===== config.mk =====
export PLATFORM = ihp-sg13g2
export DESIGN_NAME = regfile_port_ctrl
export DESIGN_NICKNAME = d
export VERILOG_FILES = /design/src/rtl/regfile_pkg.sv /design/src/rtl/regfile_port_ctrl.sv
export SDC_FILE = /design/constraint.sdc
export NUM_CORES = 1
export LEC_CHECK = 0
export BUFFER_PORTS_ARGS = -buffer_cell sg13g2_buf_2
export CORE_MARGIN = 20
export CORE_UTILIZATION = 25
export DETAILED_ROUTE_END_ITERATION = 7
export GPL_TIMING_DRIVEN = 0
export HOLD_SLACK_MARGIN = 0.05
export MAX_ROUTING_LAYER = Metal4
export PLACE_DENSITY = 0.43
export SETUP_SLACK_MARGIN = 0.4
export SYNTH_ARGS = -nofsm -noshare
export SYNTH_HDL_FRONTEND = slang
export SYNTH_SLANG_ARGS = --single-unit

===== constraint.sdc =====
create_clock -name i_clk -period 8.1 [get_ports i_clk]
set_input_delay 1.62 -clock i_clk [delete_from_list [all_inputs] [get_ports i_clk]]
set_output_delay 1.62 -clock i_clk [all_outputs]
set_load 0.02 [all_outputs]

===== src/rtl/regfile_pkg.sv =====
// Shared definitions for the uPOWER register file and its port controller.
// Sizes and the controller FSM encoding live here so both sides agree.
package regfile_pkg;

    localparam int N     = 64;
    localparam int R     = 32;
    localparam int ASIZE = $clog2(R);

    typedef enum logic [1:0] {
        IDLE  = 2'd0,
        ISSUE = 2'd1,
        CAPT  = 2'd2,
        RESP  = 2'd3
    } state_e;

endpackage


===== src/rtl/regfile_port_ctrl.sv =====
// Port controller for the 32 x 64b register file: sequences the registered
// two-operand read with write-after-read bypass and forwards writebacks.
//
// Handshakes: a transfer fires on a rising edge where valid & ready are both
// high; the initiator holds valid and payload until then, and ready may depend
// combinationally on the partner's valid/ready but never the other way round.
module regfile_port_ctrl
    import regfile_pkg::*;
(
    input  logic             i_clk,
    input  logic             i_rst,
    input  logic             i_rd_req_valid,
    output logic             o_rd_req_ready,
    input  logic [ASIZE-1:0] i_rd_ra,
    input  logic [ASIZE-1:0] i_rd_rb,
    output logic             o_rd_rsp_valid,
    input  logic             i_rd_rsp_ready,
    output logic [N-1:0]     o_rd_rsp_a,
    output logic [N-1:0]     o_rd_rsp_b,
    input  logic             i_wb_valid,
    output logic             o_wb_ready,
    input  logic [ASIZE-1:0] i_wb_rd,
    input  logic [N-1:0]     i_wb_data,
    output logic [ASIZE-1:0] o_rf_reg_id_r1,
    output logic [ASIZE-1:0] o_rf_reg_id_r2,
    output logic [ASIZE-1:0] o_rf_reg_id_w,
    output logic [N-1:0]     o_rf_data_in,
    output logic             o_rf_wr,
    input  logic [N-1:0]     i_rf_data_out1,
    input  logic [N-1:0]     i_rf_data_out2,
    output state_e           o_state
);

    state_e           r_state;
    state_e           w_next;
    logic             w_req_ready;
    logic             w_req_fire;
    logic             w_wb_fire;
    logic             w_hit_a;
    logic             w_hit_b;
    logic [ASIZE-1:0] r_rf_id1;
    logic [ASIZE-1:0] r_rf_id2;
    logic             r_hit_a;
    logic             r_hit_b;
    logic [N-1:0]     r_byp_a;
    logic [N-1:0]     r_byp_b;
    logic             r_rsp_valid;
    logic [N-1:0]     r_rsp_a;
    logic [N-1:0]     r_rsp_b;

    // Write port is a straight pass-through; only reset can hold it off.
    assign o_wb_ready    = ~i_rst;
    assign o_rf_wr       = i_wb_valid & ~i_rst;
    assign o_rf_reg_id_w = i_wb_rd;
    assign o_rf_data_in  = i_wb_data;
    assign w_wb_fire     = i_wb_valid & o_wb_ready;

    assign o_rd_req_ready = w_req_ready & ~i_rst;
    assign w_req_fire     = i_rd_req_valid & o_rd_req_ready;

    // A write landing on the register file's sampling edge is invisible to
    // the read, so it must be caught here.
    assign w_hit_a = w_wb_fire && (i_wb_rd == r_rf_id1);
    assign w_hit_b = w_wb_fire && (i_wb_rd == r_rf_id2);

    always_comb begin
        w_next      = r_state;
        w_req_ready = 1'b0;
        case (r_state)
            IDLE: begin
                w_req_ready = 1'b1;
                if (i_rd_req_valid) w_next = ISSUE;
            end
            ISSUE: w_next = CAPT;
            CAPT:  w_next = RESP;
            RESP: begin
                w_req_ready = i_rd_rsp_ready;
                if (i_rd_rsp_ready) w_next = i_rd_req_valid ? ISSUE : IDLE;
            end
            default: w_next = IDLE;
        endcase
    end

    always_ff @(posedge i_clk or posedge i_rst) begin
        if (i_rst) begin
            r_state     <= IDLE;
            r_rf_id1    <= '0;
            r_rf_id2    <= '0;
            r_hit_a     <= 1'b0;
            r_hit_b     <= 1'b0;
            r_byp_a     <= '0;
            r_byp_b     <= '0;
            r_rsp_valid <= 1'b0;
            r_rsp_a     <= '0;
            r_rsp_b     <= '0;
        end else begin
            r_state <= w_next;
            if (w_req_fire) begin
                r_rf_id1 <= i_rd_ra;
                r_rf_id2 <= i_rd_rb;
            end
            case (r_state)
                ISSUE: begin
                    r_hit_a <= w_hit_a;
                    r_hit_b <= w_hit_b;
                    if (w_hit_a) r_byp_a <= i_wb_data;
                    if (w_hit_b) r_byp_b <= i_wb_data;
                end
                CAPT: begin
                    r_rsp_a     <= r_hit_a ? r_byp_a : i_rf_data_out1;
                    r_rsp_b     <= r_hit_b ? r_byp_b : i_rf_data_out2;
                    r_rsp_valid <= 1'b1;
                    r_hit_a     <= 1'b0;
                    r_hit_b     <= 1'b0;
                end
                RESP: begin
                    if (i_rd_rsp_ready) r_rsp_valid <= 1'b0;
                end
                default: ;
            endcase
        end
    end

    assign o_rf_reg_id_r1 = r_rf_id1;
    assign o_rf_reg_id_r2 = r_rf_id2;
    assign o_rd_rsp_valid = r_rsp_valid;
    assign o_rd_rsp_a     = r_rsp_a;
    assign o_rd_rsp_b     = r_rsp_b;
    assign o_state        = r_state;

endmodule


==> results by group, run 1 <==
Status
  • Status: complete, no violations

Pwr
  • Worst VDD drop: 0.002076 V
  • Pwr Density: 182.1 nW/um^2
  • Static leakage: 3850 nW

Layout
  • Layout overhead on the synthesized area: 31.28%
  • Most common cell after layout, fill and taps aside: sg13g2_buf_2
  • Top library cells by usage in the layout, fill and taps aside: 434 x sg13g2_buf_2, 271 x sg13g2_dfrbpq_1, 238 x sg13g2_buf_1
  • Ratio of cells with drive above 1 in the final layout: 29.91%
  • Final design area excluding fillers: 29090 sq um
  • Number of nets at the end of the flow: 1899
  • Number of diodes added for antenna fixing: 0

Route
  • Routed length on Metal3: 32440 um
  • Routed wl Metal4: 523 um
  • Detailed-routing iteration count for the pre-antenna-repair pass: 4
  • DRT antenna net count: 0
  • Ratio of routed vias to standard cells: 5.749
  • Total detailed-routing wirelength: 70530 um
  • Detailed-route via count: 9727
  • Metal2 Wirelength: 37570 um
  • Average detailed-routed wire length per instance: 41.68 um
  • Residual DRC: 0
  • Initial detailed-routing violation count: 297

Clock network
  • Post-CTS resize count: 0
  • Post-CTS Setup Inserts: 0
  • Clock tree root buffer cell: sg13g2_buf_16
  • CTS tree: built
  • CTS Buf Count: 43
  • Clock Sink Count: 271
  • Hold-fix buffers at CTS: 0
  • H-tree level count: 3
  • Source-to-sink clock delay at the later pin of the worst-skew pair: 0.28 ns
  • Max Buffers Root-to-Sink: 3
  • CTS clk-pin slew, worst paths: 0.02 ns

Die
  • Vert. Die Dim: 337.7 um
  • Number of rows created at floorplan: 78
  • Effective utilization at floorplan: 25.29%
  • Die Wd: 337.7 um
  • Area of the die: 114000 sq um
  • Ports placed on the boundary: 425
  • Std-Cell Core Area: 87600 sq um
  • Tapcell Cnt: 0

STA
  • WHS: 0.2772 ns
  • Final Worst Setup Slack: 3.752 ns
  • Total Neg Setup Slack: 0 ns
  • Total count of hold-check failures in the final report: 0
  • Highest clock rate: 0.2300 GHz
  • Final worst-path cycle share: 53.68%
  • Final period demand of the worst path: 4.348 ns
  • Relative slew slack: 73.57%
  • Max-fanout violation count: 0
  • Actual slew at the worst max-slew pin: 0.6626 ns
  • Final setup vio count: 0
  • Maximum clock skew at final layout: 0.008534 ns
  • Setup repair after global routing missed its margin: false
  • Final Slew Violations: 0

Global routing
  • Initial antenna violation count: 0
  • Overall track demand over capacity in global routing: 10.93%
  • Number of global-route vias before repair: 10.83k
  • Leftover overflow at the end of global routing: 0
  • First-pass GRT wire length: 96860 um
  • Maximum number of pins on one net before global-route repair: 9

Logic synthesis
  • Per-instance average area after synthesis: 20.14 sq um
  • Sequential-to-total area share from yosys stat: 59.92%
  • Cell types occupying the most area after synthesis: sg13g2_dfrbpq_1 60%, sg13g2_mux2_1 11%, sg13g2_nor2b_1 5.3%, sg13g2_a21oi_1 5.2%, sg13g2_o21ai_1 5.2%
  • Post-Syn Nets: 1312
  • Mapped cell area: 22160 sq um
  • Flip-flop and latch count after synthesis: 271
  • Cell type with the highest aggregate area in the netlist: sg13g2_dfrbpq_1
  • Synth top area share: 59.92%
  • Number of library cell types mapped by synthesis: 26
  • Gate count of the mapped netlist: 1100
  • Warnings from Yosys: 1

Placed design
  • Count of input and output buffers: 424
  • Cell area after placement: 26860 sq um
  • Final estimated routing congestion in global placement: 0.6988
  • DP HPWL: 58120 um
  • Pre-CTS setup slack: 3.689 ns

Worst hold path
  • Kind of path behind the tightest hold check: register to register

Worst setup path
  • Arrival time at the worst endpoint: 2.73 ns
  • Crit Path Category: input port to primary output
  • Register-to-register path setup slack: 5.92 ns
  • Endpoint required time on the critical path: 6.48 ns
  • Endpoint kind of the worst setup timing path: primary output
  • Launching element type of the critical path: input port
  • Crit path max fanout: 8

Flow run
  • Number of maximum-capacitance violations: 0
[cell usage after synthesis (all sizes together)]
cell type / instances
nor2b: 131
dfrbpq: 271
buf: 145
a21oi: 128
nor3: 1
nor4: 1
a22oi: 1
inv: 3
a21o: 3
nand4: 1
xnor2: 4
nand2b: 2
nand3: 2
and3: 1
mux2: 138
xor2: 6
nand2: 131
nor2: 2
o21ai: 128
and4: 1
[registers in the layout, summed over array words and instances, names as in the netlist]
register,flops
r_hit_b,1
o_state,2
o_rf_reg_id_r2,5
o_rd_rsp_a,64
r_hit_a,1
o_rd_rsp_valid,1
r_byp_b,64
o_rf_reg_id_r1,5
r_byp_a,64
o_rd_rsp_b,64
[per-stage QoR]
step	utilization, %	instances	total power, W
CTS	33.20	1692	0.005348
floorplan	-	1100	0.003391
detailed placement	30.66	1642	0.004020
global placement	29.68	1524	0.003996
global route	33.20	1692	0.005530
finish	33.20	1692	0.005297
[layer usage]
| layer | vias up | share of wire (%) | global-route usage (%) |
|---|---|---|---|
| Metal4 | 0 | 0.74 | 0 |
| Metal5 | - | 0 | - |
| Metal3 | 50 | 46 | 13.25 |
| Metal2 | 4605 | 53 | 18.93 |
| Metal1 | 5072 | - | - |
[worst max-delay path, cell delays in order]
cell and delay, ns:
sg13g2_buf_2 0.08, sg13g2_inv_1 0.03, sg13g2_buf_1 0.21, sg13g2_buf_1 0.23
sg13g2_buf_1 0.16, sg13g2_buf_1 0.23, sg13g2_buf_2 0.16
[cells by family after synthesis]
family | count (synthesis) | synth area share, %
muxes | 138 | 11.34
DFF | 271 | 59.92
AOI/OAI and AO/OA | 260 | 10.70
buffers and inverters | 148 | 7.149
and+or+nand+nor | 273 | 10.23
xor gates and xnor gates | 10 | 0.6551
[area by class of cell]
class | instances | area (sq um)
fill | 5707 | 58520
sequential | 271 | 13280
multi-input combinational | 681 | 7296
timing repair buffer | 542 | 4703
clock buffer | 49 | 2223
buffer | 145 | 1568
inverter | 3 | 16.33
clock inverter | 1 | 5.443
[power breakdown]
part	internal (W)	switching [W]
Combinational	0.000486	0.000746
Sequential	0.00256	0.000181
Clock	0.000880	0.000444
[worst paths after layout]
path | to | from | cells after the start
worst min-delay path | o_rd_rsp_a[6]$_DFFE_PP0P_ | o_rd_rsp_a[6]$_DFFE_PP0P_ | 2
worst max register to register | r_byp_b[42]$_DFFE_PP0P_ | o_rf_reg_id_r2[4]$_DFFE_PP0P_ | 9
min in group asynchronous | r_byp_a[3]$_DFFE_PP0P_ | i_rst | 4
worst min register to register | o_rd_rsp_a[6]$_DFFE_PP0P_ | o_rd_rsp_a[6]$_DFFE_PP0P_ | 2
worst max-delay path | o_wb_ready | i_rst | 7
max in group asynchronous | o_rd_rsp_a[51]$_DFFE_PP0P_ | i_rst | 7
Note: power is estimated with default switching activity, not from simulation.
==> run 2, diff against run 1 <==
Settings changed: PLACE_DENSITY 0.43 to 0.44.
Clock period 8.1 ns to 3.95 ns, I/O delays scaled along.
==> results by group, run 2 (synthesized netlist as in run 1, its figures left out) <==
Status
  • Status: complete, no violations

Clock network
  • Source-to-sink clock delay at the later pin of the worst-skew pair: 0.28 ns (about the same)
  • Clock Sink Count: 271 (unchanged)
  • Hold-fix buffers at CTS: 0 (unchanged)
  • Post-CTS resize count: 0 (unchanged)
  • Post-CTS Setup Inserts: 0 (unchanged)
  • Clock tree root buffer cell: sg13g2_buf_16
  • CTS Buf Count: 43 (unchanged)
  • CTS tree: built
  • H-tree level count: 3 (unchanged)
  • CTS clk-pin slew, worst paths: 0.03 ns (about the same)
  • Max Buffers Root-to-Sink: 3 (unchanged)

Global routing
  • Maximum number of pins on one net before global-route repair: 9 (unchanged)
  • Leftover overflow at the end of global routing: 0 (unchanged)
  • Number of global-route vias before repair: 10.88k (+0.41%)
  • Grt peak-use layer: Metal2
  • Initial antenna violation count: 0 (unchanged)
  • First-pass GRT wire length: 96350 um (-0.53%)
  • Metal3 layer usage reported by global route: 13.09% (-0.16 points)
  • Overall track demand over capacity in global routing: 10.84% (-0.083 points)
  • Routing usage on Metal4: 0.06346% (+0.063 points)
  • Global-route track usage on Metal2: 18.80% (-0.13 points)

Layout
  • Layout overhead on the synthesized area: 31.32% (about the same)
  • Utilization after layout: 33.21% (about the same)
  • Count of placed standard cells in the final layout, fillers left out: 1693 (+0.059%)
  • Most common cell after layout, fill and taps aside: sg13g2_buf_2
  • Register cell area after layout: 13280 sq um (unchanged)
  • Top library cells by usage in the layout, fill and taps aside: 434 x sg13g2_buf_2, 271 x sg13g2_dfrbpq_1, 239 x sg13g2_buf_1
  • Fillers: 5669 (-0.67%)
  • Final design area excluding fillers: 29100 sq um (about the same)
  • Number of nets at the end of the flow: 1900 (+0.053%)
  • Multi-input logic area: 7296 sq um (unchanged)
  • Ratio of cells with drive above 1 in the final layout: 29.95% (+0.041 points)
  • Number of diodes added for antenna fixing: 0 (unchanged)

Placed design
  • Pre-CTS setup slack: 0.9600 ns (-2.729 ns)
  • Final estimated routing congestion in global placement: 0.6979 (-0.13%)
  • Count of input and output buffers: 424 (unchanged)
  • DP HPWL: 57810 um (-0.54%)
  • Placed cell count: 1643 (+0.061%)
  • Cell area after placement: 26870 sq um (about the same)

Flow run
  • Number of maximum-capacitance violations: 0 (unchanged)

Worst setup path
  • Startpoint of the lowest-slack register-to-register path: o_rf_reg_id_r2[4]$_DFFE_PP0P_
  • Crit Path Category: input port to register
  • Logic depth of the worst register-to-register path: 9 (unchanged)
  • Arrival time at the worst endpoint: 2.74 ns (about the same)
  • Crit path max fanout: 8 (unchanged)
  • Launching element type of the critical path: input port
  • Endpoint of the worst-slack reg-to-reg timing path: r_byp_b[42]$_DFFE_PP0P_
  • Endpoint kind of the worst setup timing path: register
  • Endpoint required time on the critical path: 4.10 ns (-2.38 ns)
  • Register-to-register path setup slack: 1.76 ns (-4.16 ns)

Route
  • Total detailed-routing wirelength: 70240 um (-0.42%)
  • Routed length on Metal3: 32660 um (+0.68%)
  • Initial detailed-routing violation count: 357 (+20%)
  • Routed wl Metal4: 1421 um (+170%)
  • Metal2 Wirelength: 36150 um (-3.8%)
  • Ratio of routed vias to standard cells: 5.764 (+0.26%)
  • DRT antenna net count: 0 (unchanged)
  • Detailed-route via count: 9758 (+0.32%)
  • Detailed-routing iteration count for the pre-antenna-repair pass: 4 (unchanged)
  • Average detailed-routed wire length per instance: 41.49 um (-0.48%)
  • Residual DRC: 0 (unchanged)

Pwr
  • Worst VDD drop: 0.006087 V (+190%)
  • Static leakage: 3860 nW (+0.25%)
  • Pwr Density: 373.1 nW/um^2 (+100%)

Die
  • Std-Cell Core Area: 87600 sq um (unchanged)
  • Area of the die: 114000 sq um (unchanged)
  • Ports placed on the boundary: 425 (unchanged)
  • Tapcell Cnt: 0 (unchanged)
  • Vert. Die Dim: 337.7 um (unchanged)
  • Effective utilization at floorplan: 25.29% (unchanged)
  • Number of rows created at floorplan: 78 (unchanged)
  • Die Wd: 337.7 um (unchanged)

Worst hold path
  • Hold EP: o_rd_rsp_a[2]$_DFFE_PP0P_
  • Worst hold stages: 2 (unchanged)
  • Startpoint of the tightest hold check path: o_rd_rsp_a[2]$_DFFE_PP0P_
  • Kind of path behind the tightest hold check: register to register

STA
  • Relative slew slack: 73.15% (-0.43 points)
  • Maximum clock skew at final layout: 0.009962 ns (+0.001428 ns)
  • Final worst-path cycle share: 65.48%
  • Setup repair after global routing missed its margin: false
  • Max-fanout violation count: 0 (unchanged)
  • Final period demand of the worst path: 2.587 ns
  • Final Slew Violations: 0 (unchanged)
  • Final Worst Setup Slack: 1.363 ns (-2.389 ns)
  • Actual slew at the worst max-slew pin: 0.6733 ns (+0.01067 ns)
  • Total count of hold-check failures in the final report: 0 (unchanged)
  • Highest clock rate: 0.3866 GHz
  • Final setup vio count: 0 (unchanged)
## run 2: area by class of cell
| type | count | area share [%] |
|---|---|---|
| Clock buffer | 49 | 7.639 |
| Clock inverter | 1 | 0.01871 |
| Multi-Input combinational cell | 681 | 25.07 |
| Buffer | 145 | 5.388 |
| Timing Repair Buffer | 543 | 16.19 |
| Sequential cell | 271 | 45.63 |
| Inverter | 3 | 0.06236 |
## run 2: worst max-delay path, cell delays in order
cell           delay [ns]
sg13g2_buf_2         0.07
sg13g2_xor2_1        0.12
sg13g2_nor4_2        0.16
sg13g2_and4_1        0.21
sg13g2_buf_8         0.09
sg13g2_buf_16        0.07
sg13g2_buf_1         0.51
sg13g2_buf_16        0.21
sg13g2_buf_1         0.25
sg13g2_mux2_1        0.23
## run 2: worst max-delay path by stage
stage,slack [ns],start,endpoint,cells after the start
2_1_floorplan,0.43,i_rst,o_wb_ready,1
3_3_place_gp,-1.03,i_rst,o_wb_ready,3
3_5_place_dp,0.96,i_wb_rd[4],r_byp_b[39]$_DFFE_PP0P_,10
4_1_cts,1.27,i_wb_rd[4],r_byp_b[42]$_DFFE_PP0P_,10
5_1_grt,1.18,i_wb_rd[4],r_byp_b[42]$_DFFE_PP0P_,10
6_report,1.36,i_wb_rd[4],r_byp_b[42]$_DFFE_PP0P_,10
## run 2: layer usage
layer	vias up	part of all wire [%]
Metal1	5060	-
Metal2	4617	51
Metal3	81	46
Metal4	0	2.0
Metal5	-	0
## run 2: report_power, final
part,switching [W],internal [W],total [W]
logic,0.00151,0.000997,0.00251
registers,0.000378,0.00524,0.00562
clock network,0.000918,0.00180,0.00273
total,0.00281,0.00804,0.0109
## run 2: metrics by stage
| step | total power, W | hold WS [ns] | setup TNS [ns] |
|---|---|---|---|
| 3_5_place_dp | 0.008237 | 0.2752 | 0 |
| 4_1_cts | 0.01097 | 0.2828 | 0 |
| 5_1_grt | 0.01133 | 0.2948 | 0 |
| 2_1_floorplan | 0.006917 | 0.2996 | 0 |
| 6_report | 0.01086 | 0.2800 | 0 |
| 3_3_place_gp | 0.008137 | 0.2711 | -169.57 |
==> run 3, diff against run 2 <==
Settings changed: PLACE_DENSITY 0.44 to 0.43.
Clock period 3.95 ns to 2.65 ns, I/O delays scaled along.
==> results by group, run 3 (synthesized netlist as in run 1, its figures left out) <==
Die
  • Die Wd: 337.7 um (unchanged)
  • Number of rows created at floorplan: 78 (unchanged)
  • Effective utilization at floorplan: 25.29% (unchanged)
  • Std-Cell Core Area: 87600 sq um (unchanged)
  • Ports placed on the boundary: 425 (unchanged)
  • Vert. Die Dim: 337.7 um (unchanged)
  • Tapcell Cnt: 0 (unchanged)
  • Area of the die: 114000 sq um (unchanged)

STA
  • Max-fanout violation count: 0 (unchanged)
  • Highest clock rate: 0.4870 GHz
  • Total count of hold-check failures in the final report: 0 (unchanged)
  • Relative slew slack: 82.68% (+9.5 points)
  • Setup repair after global routing missed its margin: false
  • Final setup vio count: 0 (unchanged)
  • Final worst-path cycle share: 77.49%
  • Final Slew Violations: 0 (unchanged)
  • Actual slew at the worst max-slew pin: 0.4342 ns (-0.2391 ns)
  • Maximum clock skew at final layout: 0.005572 ns (-0.004389 ns)
  • Total Neg Setup Slack: 0 ns (unchanged)
  • Final period demand of the worst path: 2.053 ns

Route
  • Metal2 Wirelength: 37760 um (+4.4%)
  • Average detailed-routed wire length per instance: 41.48 um (about the same)
  • Total detailed-routing wirelength: 70230 um (about the same)
  • Initial detailed-routing violation count: 271 (-24%)
  • Ratio of routed vias to standard cells: 5.707 (-0.98%)
  • Detailed-routing iteration count for the pre-antenna-repair pass: 4 (unchanged)
  • DRT antenna net count: 0 (unchanged)
  • Routed wl Metal4: 377 um (-73%)
  • Routed length on Metal3: 32100 um (-1.7%)
  • Residual DRC: 0 (unchanged)
  • Uppermost signal routing layer after detailed routing: Metal4
  • Detailed-route via count: 9662 (-0.98%)

Worst setup path
  • Family of cells with the greatest summed delay on the critical path: buffers and inverters
  • Critical path buffers and inverters: 6 (unchanged)
  • Endpoint required time on the critical path: 2.80 ns (-1.30 ns)
  • Launching element type of the critical path: input port
  • Cells along the critical path: buf_2 -> xor2_1 -> nor4_2 -> and4_1 -> buf_8 -> buf_16 -> buf_2 -> buf_16 -> buf_1 -> mux2_1
  • Crit path max fanout: 8 (unchanged)
  • Arrival time at the worst endpoint: 2.20 ns (-0.54 ns)
  • CP Depth: 10 (unchanged)
  • Crit Path Category: input port to register
  • Slowest cell on the critical path: sg13g2_buf_2
  • Logic depth of the worst register-to-register path: 9 (unchanged)
  • Maximum single-stage delay on the critical path: 0.29 ns (-0.22 ns)
  • Endpoint kind of the worst setup timing path: register

Pwr
  • Static leakage: 3852 nW (-0.22%)
  • Worst VDD drop: 0.007540 V (+24%)
  • Pwr Density: 554.9 nW/um^2 (+49%)
  • Clock network fraction of design power: 25.0% (about the same)
  • Switching share of power: 25.74% (-0.14 points)
  • Logic gate share of total power: 23.2% (about the same)
  • Power share of the sequential group: 51.8% (about the same)
  • Switching power of the nets: 0.004156 W (+48%)
  • Cell-internal power: 0.01199 W (+49%)

Layout
  • Ratio of cells with drive above 1 in the final layout: 30.06% (+0.12 points)
  • Register cell area after layout: 13280 sq um (unchanged)
  • Top library cells by usage in the layout, fill and taps aside: 436 x sg13g2_buf_2, 271 x sg13g2_dfrbpq_1, 237 x sg13g2_buf_1
  • Fillers: 5699 (+0.53%)
  • Most common cell after layout, fill and taps aside: sg13g2_buf_2
  • Number of diodes added for antenna fixing: 0 (unchanged)
  • Number of nets at the end of the flow: 1900 (unchanged)
  • Multi-input logic area: 7296 sq um (unchanged)
  • Utilization after layout: 33.22% (about the same)
  • Count of placed standard cells in the final layout, fillers left out: 1693 (unchanged)
  • Layout overhead on the synthesized area: 31.36% (about the same)

Clock network
  • CTS Buf Count: 43 (unchanged)
  • Hold-fix buffers at CTS: 0 (unchanged)
  • Source-to-sink clock delay at the later pin of the worst-skew pair: 0.27 ns (about the same)
  • CTS tree: built
  • H-tree level count: 3 (unchanged)
  • Clock tree root buffer cell: sg13g2_buf_16
  • Max Buffers Root-to-Sink: 3 (unchanged)
  • Clock Sink Count: 271 (unchanged)
  • CTS clk-pin slew, worst paths: 0.02 ns (about the same)

Global routing
  • Maximum number of pins on one net before global-route repair: 9 (unchanged)
  • Overall track demand over capacity in global routing: 10.87% (+0.029 points)
  • Leftover overflow at the end of global routing: 0 (unchanged)
  • Initial antenna violation count: 0 (unchanged)
  • First-pass GRT wire length: 96650 um (+0.31%)
  • Number of global-route vias before repair: 10.94k (+0.59%)

Worst hold path
  • Kind of path behind the tightest hold check: register to register
  • Worst hold stages: 2 (unchanged)

Placed design
  • Final estimated routing congestion in global placement: 0.6996 (+0.24%)
  • DP HPWL: 58010 um (+0.35%)
  • Placed cell count: 1643 (unchanged)
  • Count of input and output buffers: 424 (unchanged)

Flow run
  • Number of maximum-capacitance violations: 0 (unchanged)

Status
  • Status: complete, no violations
==> run 3: per-stage QoR <==
step	setup slack, ns	hold WS, ns	cell area, sq um	power, W
floorplan	0.6091	0.2996	22160	0.01028
global placement	-0.2173	0.2713	26010	0.01210
detailed placement	-0.06702	0.2752	26870	0.01228
CTS	0.4728	0.2820	29100	0.01634
global route	0.4452	0.2904	29100	0.01688
finish	0.5965	0.2774	29100	0.01615
==> run 3: worst reg2reg max path, stage by stage, from the launching register on <==
cell and delay (ns):
sg13g2_dfrbpq_1 0.19, sg13g2_xor2_1 0.11, sg13g2_nor4_2 0.16, sg13g2_and4_1 0.21
sg13g2_buf_8 0.09, sg13g2_buf_16 0.07, sg13g2_buf_2 0.29, sg13g2_buf_16 0.18
sg13g2_buf_1 0.26, sg13g2_mux2_1 0.23
==> run 3: worst paths after layout <==
path	startpoint	endpoint	slack [ns]
max in group asynchronous	i_rst	o_rd_rsp_a[52]$_DFFE_PP0P_	0.91
worst min-delay path	o_rd_rsp_a[6]$_DFFE_PP0P_	o_rd_rsp_a[6]$_DFFE_PP0P_	0.28
min in group asynchronous	i_rst	r_byp_a[48]$_DFFE_PP0P_	0.93
worst min register to register	o_rd_rsp_a[6]$_DFFE_PP0P_	o_rd_rsp_a[6]$_DFFE_PP0P_	0.28
worst max-delay path	i_wb_rd[4]	r_byp_b[40]$_DFFE_PP0P_	0.60
worst max register to register	o_rf_reg_id_r2[2]$_DFFE_PP0P_	r_byp_b[40]$_DFFE_PP0P_	0.74
==> run 3: power groups by stage <==
stage	Clock, W	Sequential [W]	Combinational (W)
3_3_place_gp	0	0.00842	0.00367
6_report	0.00404	0.00836	0.00375
4_1_cts	0.00409	0.00839	0.00386
3_5_place_dp	0	0.00841	0.00387
5_1_grt	0.00423	0.00850	0.00415
2_1_floorplan	0	0.00885	0.00143
==> run 3: layout make-up <==
cell class | instances | area share, %
Inverter | 3 | 0.07481
Clock buffer | 49 | 7.637
Sequential cell | 271 | 45.62
Timing Repair Buffer | 543 | 16.20
Multi-Input combinational cell | 681 | 25.07
Buffer | 145 | 5.387
Clock inverter | 1 | 0.01870
==> run 3: metal layers <==
| metal | up-vias | global-route usage, % |
|---|---|---|
| Metal3 | 48 | 13.20 |
| Metal2 | 4544 | 18.83 |
| Metal5 | - | - |
| Metal1 | 5070 | - |
| Metal4 | 0 | 0 |
==> run 3: what timing repair did <==
action                     in CTS  in global routing
pin swaps                       0                  0
setup endpoints to repair      39                 15
gates resized for setup         1                  1
setup buffers                   0                  0
